--- config.mk ---
export PLATFORM = asap7
export DESIGN_NAME = i2s_frame_scheduler
export DESIGN_NICKNAME = d
export VERILOG_FILES = /design/src/rtl/i2s_frame_scheduler_pkg.sv /design/src/rtl/i2s_frame_scheduler_fifo.sv /design/src/rtl/i2s_frame_scheduler.sv
export SDC_FILE = /design/constraint.sdc
export NUM_CORES = 1
export LEC_CHECK = 0
export BUFFER_PORTS_ARGS = -buffer_cell BUFx2_ASAP7_75t_R
export CORE_MARGIN = 0.5
export CORE_UTILIZATION = 30
export CORNER = BC
export CTS_CLUSTER_DIAMETER = 15
export DETAILED_ROUTE_END_ITERATION = 8
export PLACE_DENSITY = 0.49
export SYNTH_ARGS = -nofsm -noshare
export SYNTH_HDL_FRONTEND = slang
export SYNTH_SLANG_ARGS = --single-unit
--- constraint.sdc ---
# times in ps, capacitances in fF
create_clock -name i2s_bclk -period 690 [get_ports i2s_bclk]
set_clock_uncertainty 15 [all_clocks]
set_input_delay 138 -clock i2s_bclk [delete_from_list [all_inputs] [get_ports i2s_bclk]]
set_output_delay 138 -clock i2s_bclk [all_outputs]
set_load 5 [all_outputs]
--- src/rtl/i2s_frame_scheduler_pkg.sv ---
// Shared definitions for the I2S frame scheduler: state encodings, underrun
// modes and the saturating counter helper.
package i2s_frame_scheduler_pkg;

  localparam logic [1:0] ST_IDLE  = 2'd0;
  localparam logic [1:0] ST_PRIME = 2'd1;
  localparam logic [1:0] ST_RUN   = 2'd2;

  localparam int UNDERRUN_ZERO   = 0;
  localparam int UNDERRUN_REPEAT = 1;

  function automatic logic [7:0] sat_inc8(input logic [7:0] v);
    if (v == 8'hFF) begin
      return 8'hFF;
    end else begin
      return v + 8'd1;
    end
  endfunction

endpackage

--- src/rtl/i2s_frame_scheduler_fifo.sv ---
// Synchronous first-word-fall-through FIFO with occupancy output. A pop and a
// push in the same cycle are both accepted, even when the FIFO is full.
module i2s_frame_scheduler_fifo #(
  parameter int WIDTH = 32,
  parameter int DEPTH = 8
) (
  input  logic                   clk,
  input  logic                   reset,
  input  logic                   push,
  input  logic [WIDTH-1:0]       push_data,
  input  logic                   pop,
  output logic [WIDTH-1:0]       pop_data,
  output logic [$clog2(DEPTH):0] level
);

  localparam int AW = $clog2(DEPTH);
  localparam logic [AW-1:0] PTR_ONE = AW'(1);
  localparam logic [AW:0]   CNT_ONE = (AW+1)'(1);
  localparam logic [AW:0]   CNT_MAX = (AW+1)'(DEPTH);

  logic [WIDTH-1:0] r_mem [DEPTH];
  logic [AW-1:0]    r_wr_ptr;
  logic [AW-1:0]    r_rd_ptr;
  logic [AW:0]      r_count;
  logic             w_pop_ok;
  logic             w_push_ok;

  assign w_pop_ok  = pop & (r_count != '0);
  assign w_push_ok = push & ((r_count != CNT_MAX) | w_pop_ok);
  assign pop_data  = r_mem[r_rd_ptr];
  assign level     = r_count;

  // Pointer and occupancy tracking.
  always_ff @(posedge clk) begin
    if (reset) begin
      r_wr_ptr <= '0;
      r_rd_ptr <= '0;
      r_count  <= '0;
    end else begin
      if (w_push_ok) r_wr_ptr <= r_wr_ptr + PTR_ONE;
      if (w_pop_ok)  r_rd_ptr <= r_rd_ptr + PTR_ONE;
      case ({w_push_ok, w_pop_ok})
        2'b10:   r_count <= r_count + CNT_ONE;
        2'b01:   r_count <= r_count - CNT_ONE;
        default: r_count <= r_count;
      endcase
    end
  end

  // Storage array; contents need no reset since occupancy gates visibility.
  always_ff @(posedge clk) begin
    if (w_push_ok) r_mem[r_wr_ptr] <= push_data;
  end

endmodule

--- src/rtl/i2s_frame_scheduler.sv ---
// Frame-level sequencer for the I2S master: TX prefill/holds, RX frame capture,
// IDLE/PRIME/RUN sequencing and saturating underrun/overrun counters.
module i2s_frame_scheduler
  import i2s_frame_scheduler_pkg::*;
#(
  parameter int DSZ           = 16,
  parameter int DEPTH         = 8,
  parameter int PREFILL       = 2,
  parameter int UNDERRUN_MODE = 0
) (
  input  logic                   i2s_bclk,
  input  logic                   reset,
  input  logic                   enable,
  input  logic                   cnt_clear,
  input  logic                   i2s_lrclk,
  input  logic [DSZ-1:0]         i2s_left_rx,
  input  logic [DSZ-1:0]         i2s_right_rx,
  output logic [DSZ-1:0]         i2s_left_tx,
  output logic [DSZ-1:0]         i2s_right_tx,
  input  logic                   tx_valid,
  output logic                   tx_ready,
  input  logic [DSZ-1:0]         tx_left,
  input  logic [DSZ-1:0]         tx_right,
  output logic                   rx_valid,
  input  logic                   rx_ready,
  output logic [DSZ-1:0]         rx_left,
  output logic [DSZ-1:0]         rx_right,
  output logic                   frame_tick,
  output logic [1:0]             state,
  output logic [$clog2(DEPTH):0] tx_level,
  output logic [7:0]             underrun_cnt,
  output logic [7:0]             overrun_cnt
);

  localparam int LW = $clog2(DEPTH) + 1;
  localparam logic [LW-1:0] LVL_FULL    = LW'(DEPTH);
  localparam logic [LW-1:0] LVL_PREFILL = LW'(PREFILL);

  logic           r_lrclk_q;
  logic [1:0]     r_state;
  logic [DSZ-1:0] r_left_tx;
  logic [DSZ-1:0] r_right_tx;
  logic [7:0]     r_underrun_cnt;
  logic [7:0]     r_overrun_cnt;

  logic             w_tick;
  logic [LW-1:0]    w_tx_level;
  logic [LW-1:0]    w_rx_level;
  logic [2*DSZ-1:0] w_tx_data;
  logic [2*DSZ-1:0] w_rx_data;
  logic             w_tx_full;
  logic             w_tx_empty;
  logic             w_rx_full;
  logic             w_rx_empty;
  logic             w_tx_push;
  logic             w_rx_pop;
  logic             w_overrun_inc;

  logic [1:0]       w_state_nxt;
  logic             w_tx_pop;
  logic             w_rx_push;
  logic             w_hold_load;
  logic [2*DSZ-1:0] w_hold_nxt;
  logic             w_underrun_inc;

  // Right word is fresh on the rising lrclk edge, so that is the frame boundary.
  assign w_tick        = i2s_lrclk & ~r_lrclk_q;
  assign w_tx_full     = (w_tx_level == LVL_FULL);
  assign w_tx_empty    = (w_tx_level == '0);
  assign w_rx_full     = (w_rx_level == LVL_FULL);
  assign w_rx_empty    = (w_rx_level == '0);
  assign w_tx_push     = tx_valid & ~reset & ~w_tx_full;
  assign w_rx_pop      = rx_ready & ~w_rx_empty;
  assign w_overrun_inc = w_rx_push & w_rx_full & ~w_rx_pop;

  // Sequencer: next state, FIFO strobes and the value loaded into the holds.
  always_comb begin
    w_state_nxt    = r_state;
    w_tx_pop       = 1'b0;
    w_rx_push      = 1'b0;
    w_hold_load    = w_tick;
    w_hold_nxt     = '0;
    w_underrun_inc = 1'b0;
    case (r_state)
      ST_IDLE: begin
        if (enable) w_state_nxt = ST_PRIME;
        else        w_state_nxt = ST_IDLE;
      end
      ST_PRIME: begin
        if (!enable) begin
          w_state_nxt = ST_IDLE;
        end else if (w_tick && (w_tx_level >= LVL_PREFILL)) begin
          w_state_nxt = ST_RUN;
          w_tx_pop    = 1'b1;
          w_hold_nxt  = w_tx_data;
        end else begin
          w_state_nxt = ST_PRIME;
        end
      end
      ST_RUN: begin
        if (w_tick) begin
          w_rx_push = 1'b1;
          if (!enable) begin
            w_state_nxt = ST_IDLE;
          end else if (!w_tx_empty) begin
            w_tx_pop   = 1'b1;
            w_hold_nxt = w_tx_data;
          end else begin
            w_underrun_inc = 1'b1;
            // In RUN the holds always carry the most recently popped frame.
            if (UNDERRUN_MODE == UNDERRUN_REPEAT) w_hold_nxt = {r_left_tx, r_right_tx};
            else                                  w_hold_nxt = '0;
          end
        end else begin
          w_state_nxt = ST_RUN;
        end
      end
      default: begin
        w_state_nxt = ST_IDLE;
      end
    endcase
  end

  // State, lrclk history and the TX holds seen by the master.
  always_ff @(posedge i2s_bclk) begin
    if (reset) begin
      r_state    <= ST_IDLE;
      r_lrclk_q  <= 1'b1;
      r_left_tx  <= '0;
      r_right_tx <= '0;
    end else begin
      r_state   <= w_state_nxt;
      r_lrclk_q <= i2s_lrclk;
      if (w_hold_load) {r_left_tx, r_right_tx} <= w_hold_nxt;
    end
  end

  // Saturating error counters; clear wins over a same-cycle increment.
  always_ff @(posedge i2s_bclk) begin
    if (reset || cnt_clear) begin
      r_underrun_cnt <= 8'd0;
      r_overrun_cnt  <= 8'd0;
    end else begin
      if (w_underrun_inc) r_underrun_cnt <= sat_inc8(r_underrun_cnt);
      if (w_overrun_inc)  r_overrun_cnt  <= sat_inc8(r_overrun_cnt);
    end
  end

  i2s_frame_scheduler_fifo #(.WIDTH(2*DSZ), .DEPTH(DEPTH)) u_tx_fifo (
    .clk       (i2s_bclk),
    .reset     (reset),
    .push      (w_tx_push),
    .push_data ({tx_left, tx_right}),
    .pop       (w_tx_pop),
    .pop_data  (w_tx_data),
    .level     (w_tx_level)
  );

  i2s_frame_scheduler_fifo #(.WIDTH(2*DSZ), .DEPTH(DEPTH)) u_rx_fifo (
    .clk       (i2s_bclk),
    .reset     (reset),
    .push      (w_rx_push),
    .push_data ({i2s_left_rx, i2s_right_rx}),
    .pop       (w_rx_pop),
    .pop_data  (w_rx_data),
    .level     (w_rx_level)
  );

  assign i2s_left_tx  = r_left_tx;
  assign i2s_right_tx = r_right_tx;
  assign tx_ready     = ~reset & ~w_tx_full;
  assign rx_valid     = ~reset & ~w_rx_empty;
  assign rx_left      = w_rx_data[2*DSZ-1:DSZ];
  assign rx_right     = w_rx_data[DSZ-1:0];
  assign frame_tick   = w_tick;
  assign state        = r_state;
  assign tx_level     = w_tx_level;
  assign underrun_cnt = r_underrun_cnt;
  assign overrun_cnt  = r_overrun_cnt;

endmodule
## Word level (Yosys, flattened, before mapping)

Memories as Yosys holds them, arrays and structs flattened. A register that Yosys moved wholly into a read port is not among the register bits.
Cells that the tools add are included.

| cells by class | value |
|---|---|
| add/sub/neg operators | 10 |
| multiplexer cells | 35 |
| bitwise gates (word level) | 19 |
| shifts and indexed selects | 0 |
| div/mod/pow operators | 0 |
| equality and inequality tests | 13 |
| multipliers | 0 |
| magnitude comparators | 1 |
| reduce and logical (&&, ||, !) cells | 9 |

Operator list:

| kind | count |
|---|---|
| $mux W32 | 4 |
| $pmux W32 S2 | 1 |
| $add A8 B1 Y8 const B | 2 |
| $eq A8 B8 Y1 const B | 2 |
| $mux W1 | 16 |
| $mux W8 | 2 |
| $pmux W4 S2 | 2 |
| $add A3 B1 Y3 const B | 4 |
| $and A1 B1 Y1 | 12 |
| $mux W3 | 4 |
| $add A4 B1 Y4 const B | 2 |
| $eq A4 B4 Y1 const B | 2 |
| $logic_not A4 Y1 | 2 |
| $mux W2 | 4 |
| $ne A4 B4 Y1 const B | 2 |
| $reduce_bool A4 Y1 | 2 |
| $sub A4 B1 Y4 const B | 2 |
| $eq A2 B1 Y1 const B | 3 |
| $eq A2 B2 Y1 const B | 3 |
| $pmux W2 S3 | 1 |
| $not A1 Y1 | 5 |
| $ge A4 B2 Y1 const B | 1 |
| $reduce_bool A2 Y1 | 2 |
| $ne A3 B3 Y1 const B | 1 |
| other kinds (5) | 6 |

| storage, ports and cells | value |
|---|---|
| RAM bits | 512 |
| logic and storage cells | 101 |
| bits of input ports | 71 |
| bits in latches | 0 |
| bits in registers | 71 |
| bits in read-only memories | 0 |
| memories | 2 |
| output and inout bits | 89 |

Memory list:

| memory | words | width | read ports | clocked after memory_dff | write ports | line | text |
|---|---|---|---|---|---|---|---|
| u_rx_fifo.r_mem | 8 | 32 | 1 | 1 | 1 | i2s_frame_scheduler_fifo.sv:21 | `logic [WIDTH-1:0] r_mem [DEPTH];` |
| u_tx_fifo.r_mem | 8 | 32 | 1 | 1 | 1 | i2s_frame_scheduler_fifo.sv:21 |  |

## Depth between registers and ports, before layout

Gate-level depths: netlist of the first run.

| depth | value |
|---|---|
| depth in word-level cells | 11 |
| mapped depth | 11 |
| depth with buffers taken out | 10 |

## Modules after synthesis

Synthesis of the first run repeated with hierarchy kept, for this count alone.

| unflattened totals | value |
|---|---|
| cell total of the unflattened synthesis | 3,247 |
| area total of the unflattened synthesis | 410.092 um2 |

Modules (own cells, without submodules):

| module | cells each | seq. area each (um2) | instances | area an instance (um2) |
|---|---|---|---|---|
| i2s_frame_scheduler_fifo | 1,497 | 78.440 | 2 | 188.534 |
| i2s_frame_scheduler | 253 | 14.872 | 1 | 33.024 |

## Worst setup path after synthesis of the first run

OpenSTA, ideal clock, no wires.

| timing | value |
|---|---|
| path type | input-to-output |
| start point | input reset |
| end point | output tx_ready |
| path buffers | 3 |
| arrival | 231.5 ps |
| required time | 537.0 ps |
| stages on the path | 5 |
| setup slack | 305.5 ps |
| cell sequence | BUFx3 -> INVx1 -> BUFx2 -> BUFx2 -> OA21x2 |

| on the way | value |
|---|---|
| word-level cells in the longest chain between the ends | 2 |

Ends and longest elaborated chain:

| element | line | text |
|---|---|---|
| start: declaration | i2s_frame_scheduler.sv:12 | `input logic reset,` |
| $not A1 Y1 | i2s_frame_scheduler.sv:171 | `assign tx_ready = ~reset & ~w_tx_full;` |
| $and A1 B1 Y1 | i2s_frame_scheduler.sv:171 |  |
| end: declaration | i2s_frame_scheduler.sv:21 | `output logic tx_ready,` |

Every way passes these cells.

==> impl_metrics.csv, run 1 <==
group,metric,value,unit
sta,slew_viol_final,0,
sta,slew_headroom,6.801,%
die,core-area,0.001297,mm2
yosys,syn_inst,3056,
yosys,avgSynthCellArea,0.1285,um2
global_routing,grt_max_degree,102,
global_routing,overflow,0,
yosys,synthTopCellsByArea,"DFFHQNx1 (44%), NAND2x1 (11%), OA21x2 (7.8%)",
die,start_util,30.28,%
worst_hold_path,min_from,"state[1]$_SDFFE_PP0P_",
power,total_leakage_power,280.9,nW
yosys,synth_top_cell_area_share,43.72,%
yosys,ys.flop_type,"DFFHQNx1",
worst_hold_path,worstHoldPathCells,1,
worst_setup_path,end_kind,"output port",
layout,area_growth,4.546,%
clock_network,cts_setup_buffers,0,
placed_design,dp_slack,205.0,ps
worst_setup_path,reg2reg_depth,7,
drt,wl_m4,371,um
clock_network,cts.sinks,589,
global_routing,grt_usage,7.224,%
layout,diodes,0,
worst_setup_path,worstSetupPathType,"reg -> out",
clock_network,clock_latency,74,ps
worst_setup_path,cp_max_fo,101,
clock_network,cts_tree,"done",
drt,num_vias,24860,
worst_setup_path,worst-path-stages,5,
sta,setup_viol,0,
sta,worst_slew_pin_slew,298.2,ps
worst_hold_path,min_path_type,"reg -> reg",
yosys,yosysWarnings,1,
power,pwr_density_cell,8025,mW/mm2
yosys,async_reset_ff_share,0,%
power,vdd_drop_max,2266,uV
placed_design,placed_area,395.8,um2
drt,drt-total-wl,8.430,mm
drt,wl_m2,3.781,mm
clock_network,ctsHoldBuffers,0,
sta,rsz0062_at_grt,"no",
worst_setup_path,worstPathCellList,"BUFx6f > OA211x2 > OR3x1 > OA21x2 > BUFx2",
yosys,synthesis.nets,3130,
yosys,ys_types,35,
clock_network,cts_buffers,36,
worst_setup_path,worstReg2RegEnd,"u_rx_fifo.r_mem[3][10]$_DFFE_PP_",
sta,layout_setup_ws,115.8,ps
placed_design,place_congestion,0.5313,
drt,drt_iter0_markers,408,
worst_setup_path,crit_family,"compound AO/OA/AOI/OAI gates",
die,ios,160,
status,status,"finished clean",
layout,fillCellCount,6089,
sta,min_period,574.2,ps
drt,drt_first_pass_iters,4,
placed_design,dp_hpwl,4.903,mm
sta,setup_tns,0,ps
clock_network,clk_pin_slew,15,ps
worst_setup_path,cp_slowest_cell,"OA211x2",
sta,hold_viol_final,0,
yosys,synth_top_cell_by_area,"DFFHQNx1",
layout,drive_gt1_share,30.25,%
drt,wl_per_cell,2.467,um
yosys,ys_ff_latch,589,
die,chipHeight,37.19,um
yosys,ys_seq_area_share,43.72,%
die,num_rows,133,
yosys,synth_most_common_cell,"DFFHQNx1",
yosys,synthTopCellsByCount,"DFFHQNx1 (589), NAND2x1 (492), INVx1 (307), OA21x2 (301), AO21x1 (271)",
worst_hold_path,min_to,"state[0]$_SDFFE_PP0P_",
drt,routed-wl-m3,4.077,mm
clock_network,cts-root-buf,"BUFx8",
drt,drc,0,
sta,timing.fmax,1741,MHz
die,dieArea,0.001383,mm2
drt,top_layer_used,"M5",
global_routing,grt_pass1_wl,12.74,mm
worst_setup_path,crit_buf_inv,2,
sta,timing.final.crit_share,83.22,%
die,die_w,37.19,um
placed_design,io_buffers,159,
worst_setup_path,max_stage_delay,85,ps
clock_network,h-tree-depth,2,
power,finalPower,0.003296,W
clock_network,cts_buffer_depth,3,
layout,finalNetCount,3133,
global_routing,grt_pass1_vias,22600,
drt,detail-route-antenna-nets,0,
sta,hold_ws,28.73,ps
worst_setup_path,critPathArrivalTime,421,ps
layout,final_area,410.7,um2
flow_run,cap_violations,0,
clock_network,cts.repair.resized,0,
worst_setup_path,crit_required,537,ps
worst_setup_path,rrSetupSlack,323,ps
worst_setup_path,r2r_start,"r_lrclk_q$_SDFF_PP1_",
drt,vias_per_cell,7.274,
worst_setup_path,cp-start-kind,"register",
yosys,syn_area,392.8,um2
-- area by class of cell --
| cell class | count | area (um2) | share of cell area, % |
|---|---|---|---|
| clock buffers | 55 | 13.60 | 3.312 |
| clock inverters | 8 | 1.312 | 0.3195 |
| inverters | 309 | 13.57 | 3.305 |
| multi-input cells | 1932 | 186.0 | 45.29 |
| flip-flops and latches | 589 | 171.8 | 41.84 |
| well taps | 333 | 9.710 | 2.364 |
| repair buffers | 191 | 14.68 | 3.575 |
-- how the worst max path moves through the flow --
stage,to
2_1_floorplan,tx_ready
3_3_place_gp,u_rx_fifo.r_mem[3][4]$_DFFE_PP_
3_5_place_dp,u_rx_fifo.r_mem[3][3]$_DFFE_PP_
4_1_cts,rx_right[9]
5_1_grt,rx_right[3]
6_report,rx_right[10]
-- through the flow --
step | utilization [%] | instances
final | 31.66 | 3417
after global placement | 30.51 | 3354
after detailed placement | 30.51 | 3354
after CTS | 31.66 | 3417
after floorplan | - | 3056
after global routing | 31.66 | 3417
-- cells by family after synthesis --
kind of cell | count (synthesis) | synth area share (%)
adders and majority gates | 3 | 0.1559
buffers and inverters | 535 | 9.060
DFF | 589 | 43.72
AOI/OAI and AO/OA | 914 | 23.93
xor gates and xnor gates | 8 | 0.3266
and+or+nand+nor | 1007 | 22.80
-- worst reg2reg max path, delay by kind of cell (launching register included) --
kind,cells,stage delay (ps)
buf+inv,2,119
compound gates,1,17
flops,1,37
simple gates,4,169
-- registers in the layout, summed over array words and instances, names as in the netlist, named ones only --
register / flops
u_rx_fifo.r_mem: 256
u_tx_fifo.r_mem: 256
i2s_left_tx: 16
i2s_right_tx: 16
overrun_cnt: 8
underrun_cnt: 8
u_rx_fifo.level: 4
u_tx_fifo.level: 4
u_rx_fifo.r_rd_ptr: 3
u_rx_fifo.r_wr_ptr: 3
u_tx_fifo.r_rd_ptr: 3
u_tx_fifo.r_wr_ptr: 3
state: 2
r_lrclk_q: 1
-- power breakdown --
part | total (W) | internal, W | switching, W
Sequential | 0.00157 | 0.00147 | 0.0000999
Combinational | 0.000686 | 0.000377 | 0.000309
Clock | 0.00104 | 0.000553 | 0.000491
-- routing by layer --
layer | vias to the layer above | track usage [%]
M4 | 153 | 1.403
M1 | 10080 | -
M7 | - | 0
M3 | 672 | 14.83
M2 | 13960 | 17.50
M5 | 0 | 1.348
M6 | 0 | 0
-- cell usage in the layout (no fill, tap or decap), types with 4 or more instances in the layout --
master and n:
AO21x1 271, AND4x1 7, OR5x1 5, AND4x2 4, BUFx16f 32, BUFx3 27
OA211x2 236, NAND2x1 492, INVx3 4, BUFx2 164, BUFx6f 5, OR5x2 5
OR2x2 41, AND2x2 42, BUFx8 5, NOR2x1 269, OR3x1 105, OR4x1 6
AO21x2 28, XNOR2x2 7, AO32x1 32, BUFx12 5, AND3x1 19, BUFx4f 8
OAI21x1 40, DFFHQNx1 586, AOI21x1 4, OA21x2 301, INVx1 306
Note: power is estimated with default switching activity, not from simulation.
==> run 2: changes to the inputs <==
--- a/config.mk
+++ b/config.mk
@@ -11,7 +11,7 @@
 export CORNER = BC
 export CTS_CLUSTER_DIAMETER = 15
 export DETAILED_ROUTE_END_ITERATION = 8
-export PLACE_DENSITY = 0.49
+export PLACE_DENSITY = 0.51
 export SYNTH_ARGS = -nofsm -noshare
 export SYNTH_HDL_FRONTEND = slang
 export SYNTH_SLANG_ARGS = --single-unit
==> constraint.sdc (replaced) <==
# times in ps, capacitances in fF
create_clock -name i2s_bclk -period 505 [get_ports i2s_bclk]
set_clock_uncertainty 15 [all_clocks]
set_input_delay 101 -clock i2s_bclk [delete_from_list [all_inputs] [get_ports i2s_bclk]]
set_output_delay 101 -clock i2s_bclk [all_outputs]
set_load 5 [all_outputs]
==> impl_metrics.csv, run 2 (synthesis results as in run 1) <==
group,metric,value,unit
clock_network,cts_buffers,35,
clock_network,h-tree-depth,2,
placed_design,dp_hpwl,4.946,mm
die,ios,160,
clock_network,cts_setup_buffers,0,
sta,timing.fmax,1878,MHz
clock_network,cts-root-buf,"BUFx8",
worst_hold_path,min_path_type,"in -> reg",
worst_setup_path,worstReg2RegEnd,"u_tx_fifo.r_mem[3][12]$_DFFE_PP_",
clock_network,cts_buffer_depth,3,
drt,num_vias,25080,
layout,area_growth,5.192,%
sta,timing.final.crit_share,105.4,%
drt,drc,0,
sta,worst_slew_pin_slew,361.0,ps
clock_network,ctsHoldBuffers,0,
flow_run,cap_violations,0,
worst_setup_path,cp-start-kind,"register",
worst_hold_path,min_to,"state[0]$_SDFFE_PP0P_",
sta,hold_viol_final,0,
worst_setup_path,critPathArrivalTime,416,ps
power,pwr_density_cell,10970,mW/mm2
status,status,"finished, violations left",
worst_setup_path,end_kind,"output port",
power,p_comb_share,21.2,%
clock_network,clk_pin_slew,13,ps
sta,rsz0062_at_grt,"no",
placed_design,place_inst,3368,
worst_setup_path,r2r_start,"u_tx_fifo.level[2]$_SDFFE_PP0P_",
global_routing,overflow,0,
clock_network,cts_tree,"done",
layout,final_common_cell,"DFFHQNx1",
sta,layout_setup_ws,-27.35,ps
die,chipHeight,37.19,um
drt,vias_per_cell,7.310,
drt,drt_first_pass_iters,4,
layout,final_cells,3431,
placed_design,placed_area,397.6,um2
placed_design,place_congestion,0.5303,
placed_design,io_buffers,159,
worst_setup_path,worstSetupPathType,"reg -> out",
sta,setup_viol,8,
power,p_sw,0.001249,W
layout,area.sequential,171.8,um2
global_routing,grt_pass1_vias,22310,
power,total_leakage_power,284.4,nW
die,dieArea,0.001383,mm2
drt,drt-total-wl,8.434,mm
layout,drive_gt1_share,30.57,%
die,num_rows,133,
worst_setup_path,crit_required,389,ps
global_routing,grt_usage,7.200,%
layout,finalNetCount,3146,
power,finalPower,0.004532,W
drt,wl_per_cell,2.458,um
worst_setup_path,max_stage_delay,93,ps
drt,drt_iter0_markers,472,
layout,layout_common_cells,"DFFHQNx1 (586), NAND2x1 (492), INVx1 (306)",
die,core-area,0.001297,mm2
sta,slew_viol_final,33,
power,internal_power,0.003282,W
sta,slew_headroom,-12.80,%
worst_setup_path,crit_buf_inv,2,
layout,multiInputGateArea,186.0,um2
worst_hold_path,min_from,"enable",
power,p_clk_share,32.1,%
power,swShare,27.57,%
global_routing,grt_pass1_wl,12.69,mm
worst_setup_path,cp_slowest_cell,"OA211x2",
power,vdd_drop_max,5022,uV
layout,fillCellCount,6091,
power,seqPwrFrac,46.7,%
status,violations,"slew limit, setup timing",
global_routing,grt_max_degree,129,
layout,top_regs,"u_rx_fifo.r_mem x256, u_tx_fifo.r_mem x256",
worst_setup_path,cp_max_fo,128,
die,die_w,37.19,um
clock_network,clock_latency,74,ps
worst_setup_path,crit_family,"compound AO/OA/AOI/OAI gates",
die,start_util,30.28,%
worst_hold_path,worstHoldPathCells,2,
clock_network,cts.repair.resized,0,
sta,min_period,532.4,ps
worst_setup_path,worstPathCellList,"BUFx6f > OA211x2 > OR3x1 > OA21x2 > BUFx2",
clock_network,cts.sinks,589,
layout,final_area,413.2,um2
worst_setup_path,reg2reg_depth,6,
worst_setup_path,rrSetupSlack,190,ps
layout,diodes,0,
drt,detail-route-antenna-nets,0,
## run 2: routing by layer
metal	wire, um	GRT usage, %	part of all wire (%)	vias up
M7	0	0	0	-
M6	0	0	0	0
M5	218	1.468	2.6	0
M4	444	1.480	5.3	147
M3	3972	14.34	47	805
M2	3798	17.77	45	14030
M1	-	-	-	10100
## run 2: power groups by stage
stage	Sequential, W	Combinational, W	Clock [W]
2_1_floorplan	0.00217	0.000836	0
4_1_cts	0.00212	0.000963	0.00148
5_1_grt	0.00213	0.00101	0.00153
3_3_place_gp	0.00218	0.000960	0
6_report	0.00212	0.000960	0.00145
3_5_place_dp	0.00218	0.000960	0
## run 2: how the worst max path moves through the flow
| stage | start | end | slack, ps | depth (start not counted) |
|---|---|---|---|---|
| after detailed placement | i2s_lrclk | u_rx_fifo.r_mem[0][9]$_DFFE_PP_ | 116 | 9 |
| after floorplan | i2s_lrclk | u_rx_fifo.level[3]$_SDFFE_PP0P_ | 171 | 11 |
| after CTS | register | rx_right[4] | 43 | 5 |
| after global routing | register | rx_right[10] | 7 | 5 |
| after global placement | i2s_lrclk | u_rx_fifo.r_mem[0][10]$_DFFE_PP_ | 119 | 9 |
| final | register | rx_right[3] | -27 | 5 |
## run 2: cell type report
cell class                 instances  share of cell area (%)
sequential                       589                   41.58
inverter                         309                   3.285
clock buffer                      49                   3.253
tap                              333                   2.350
clock inverter                    14                  0.5328
timing repair buffer             205                   3.990
multi-input combinational       1932                   45.01
## run 2: stage by stage
| step | TNS, ps | worst slack (ps) | hold slack [ps] | util (%) |
|---|---|---|---|---|
| global placement | 0 | 118.7 | 29.13 | 30.65 |
| CTS | 0 | 42.60 | 18.42 | 31.85 |
| finish | -163.5 | -27.35 | 25.70 | 31.85 |
| floorplan | 0 | 171.3 | 28.38 | - |
| global route | 0 | 7.497 | 18.86 | 31.85 |
| detailed placement | 0 | 115.9 | 29.34 | 30.65 |
==> run 3: changes to the inputs <==
--- a/config.mk
+++ b/config.mk
@@ -11,7 +11,7 @@
 export CORNER = BC
 export CTS_CLUSTER_DIAMETER = 15
 export DETAILED_ROUTE_END_ITERATION = 8
-export PLACE_DENSITY = 0.51
+export PLACE_DENSITY = 0.49
 export SYNTH_ARGS = -nofsm -noshare
 export SYNTH_HDL_FRONTEND = slang
 export SYNTH_SLANG_ARGS = --single-unit
==> constraint.sdc (replaced) <==
# times in ps, capacitances in fF
create_clock -name i2s_bclk -period 670 [get_ports i2s_bclk]
set_clock_uncertainty 15 [all_clocks]
set_input_delay 134 -clock i2s_bclk [delete_from_list [all_inputs] [get_ports i2s_bclk]]
set_output_delay 134 -clock i2s_bclk [all_outputs]
set_load 5 [all_outputs]
==> impl_metrics.csv, run 3 (synthesis results as in run 1) <==
group,metric,value,unit
power,vdd_drop_max,2810,uV
layout,top_regs,"u_rx_fifo.r_mem x256, u_tx_fifo.r_mem x256",
layout,final_cells,3421,
layout,diodes,0,
worst_setup_path,cp_max_fo,32,
clock_network,h-tree-depth,2,
global_routing,grt_pass1_vias,22130,
clock_network,cts_buffers,36,
drt,vias_per_cell,7.277,
worst_setup_path,critPathArrivalTime,373,ps
sta,hold_viol_final,0,
worst_setup_path,worst-path-stages,5,
die,start_util,30.28,%
layout,finalNetCount,3134,
drt,drt_first_pass_iters,4,
die,dieArea,0.001383,mm2
worst_hold_path,min_from,"underrun_cnt[2]$_SDFFE_PP0P_",
layout,drive_gt1_share,30.34,%
worst_hold_path,worstHoldPathCells,2,
sta,setup_tns,0,ps
sta,min_period,521.8,ps
clock_network,clk_pin_slew,16,ps
drt,drt-total-wl,8.315,mm
worst_setup_path,cp_slowest_cell,"INVx1",
layout,fillCellCount,6156,
placed_design,io_buffers,159,
drt,num_vias,24900,
drt,wl_per_cell,2.431,um
worst_setup_path,cp-start-kind,"register",
global_routing,grt_usage,7.062,%
clock_network,cts-root-buf,"BUFx8",
worst_setup_path,end_kind,"output port",
die,num_rows,133,
worst_setup_path,rrSetupSlack,298,ps
clock_network,ctsHoldBuffers,0,
sta,setup_viol,0,
global_routing,grt_max_degree,129,
sta,rsz0062_at_grt,"no",
worst_setup_path,worstPathCellList,"INVx1 > OA211x2 > AO21x1 > OA21x2 > BUFx2",
layout,area_growth,5.415,%
worst_setup_path,reg2reg_depth,7,
clock_network,cts.repair.resized,0,
sta,slew_headroom,18.78,%
worst_setup_path,crit_buf_inv,2,
sta,timing.final.crit_share,77.88,%
sta,slew_viol_final,0,
clock_network,cts_buffer_depth,3,
power,total_leakage_power,284.6,nW
worst_hold_path,min_path_type,"reg -> reg",
layout,layout_common_cells,"DFFHQNx1 (586), NAND2x1 (492), INVx1 (306)",
flow_run,cap_violations,0,
global_routing,grt_pass1_wl,12.43,mm
sta,timing.fmax,1916,MHz
placed_design,dp_hpwl,4.763,mm
worst_setup_path,r2r_start,"r_lrclk_q$_SDFF_PP1_",
drt,detail-route-antenna-nets,0,
global_routing,overflow,0,
power,pwr_density_cell,8499,mW/mm2
die,ios,160,
placed_design,placed_area,396.3,um2
placed_design,place_congestion,0.5248,
status,status,"finished clean",
clock_network,cts_setup_buffers,0,
clock_network,cts_tree,"done",
placed_design,place_inst,3355,
die,chipHeight,37.19,um
die,die_w,37.19,um
clock_network,cts.sinks,589,
layout,final_area,414.1,um2
worst_setup_path,crit_required,521,ps
worst_setup_path,max_stage_delay,76,ps
clock_network,clock_latency,76,ps
layout,final_common_cell,"DFFHQNx1",
die,core-area,0.001297,mm2
drt,drt_iter0_markers,468,
drt,drc,0,
worst_setup_path,worstSetupPathType,"reg -> out",
sta,worst_slew_pin_slew,259.9,ps
worst_setup_path,crit_family,"compound AO/OA/AOI/OAI gates",
run 3: cell count changes in the layout (fill, tap and decap cells not counted), sizes merged:
cell,previous run,this run
INV,319,315
BUF,254,248
run 3: area by class of cell:
cell class                      count  area, um2  area share [%]
Tap cell                          333      9.710           2.345
Clock inverter                     10      2.041          0.4929
Multi-Input combinational cell   1932      186.0           44.91
Timing Repair Buffer              192      15.24           3.679
Clock buffer                       56      15.73           3.799
Sequential cell                   589      171.8           41.49
Inverter                          309      13.57           3.278
run 3: power breakdown:
| part | internal, W | total, W | switching (W) | leakage, nW |
|---|---|---|---|---|
| Sequential | 0.00151 | 0.00161 | 0.0000957 | 79.2 |
| Combinational | 0.000387 | 0.000714 | 0.000327 | 189 |
| Clock | 0.000677 | 0.00120 | 0.000523 | 16.6 |
run 3: tightest hold or removal path: stages (launching register included):
cell and delay, ps:
DFFHQNx1 41, OAI21x1 7, AND3x1 12
run 3: final timing paths:
| check | end |
|---|---|
| worst min-delay path | underrun_cnt[3]$_SDFFE_PP0P_ |
| worst min register to register | underrun_cnt[3]$_SDFFE_PP0P_ |
| worst max register to register | u_rx_fifo.r_mem[5][7]$_DFFE_PP_ |
| worst max-delay path | rx_right[10] |
run 3: layer usage:
metal	wire [um]	part of all wire, %	up-vias	global-route usage (%)
M1	-	-	10080	-
M2	3699	44	13980	16.88
M3	4022	48	668	14.65
M4	370	4.4	167	1.254
M5	222	2.7	0	1.479
M6	0	0	0	0
M7	0	0	-	0
run 3: stage by stage:
step | total power (W) | setup WS, ps | utilization, % | hold slack [ps]
6_report | 0.003520 | 148.2 | 31.92 | 24.84
5_1_grt | 0.003623 | 120.5 | 31.92 | 26.48
4_1_cts | 0.003549 | 134.4 | 31.92 | 26.24
3_5_place_dp | 0.002368 | 198.9 | 30.55 | 29.31
3_3_place_gp | 0.002369 | 198.6 | 30.55 | 29.59
2_1_floorplan | 0.002267 | 293.5 | - | 28.38
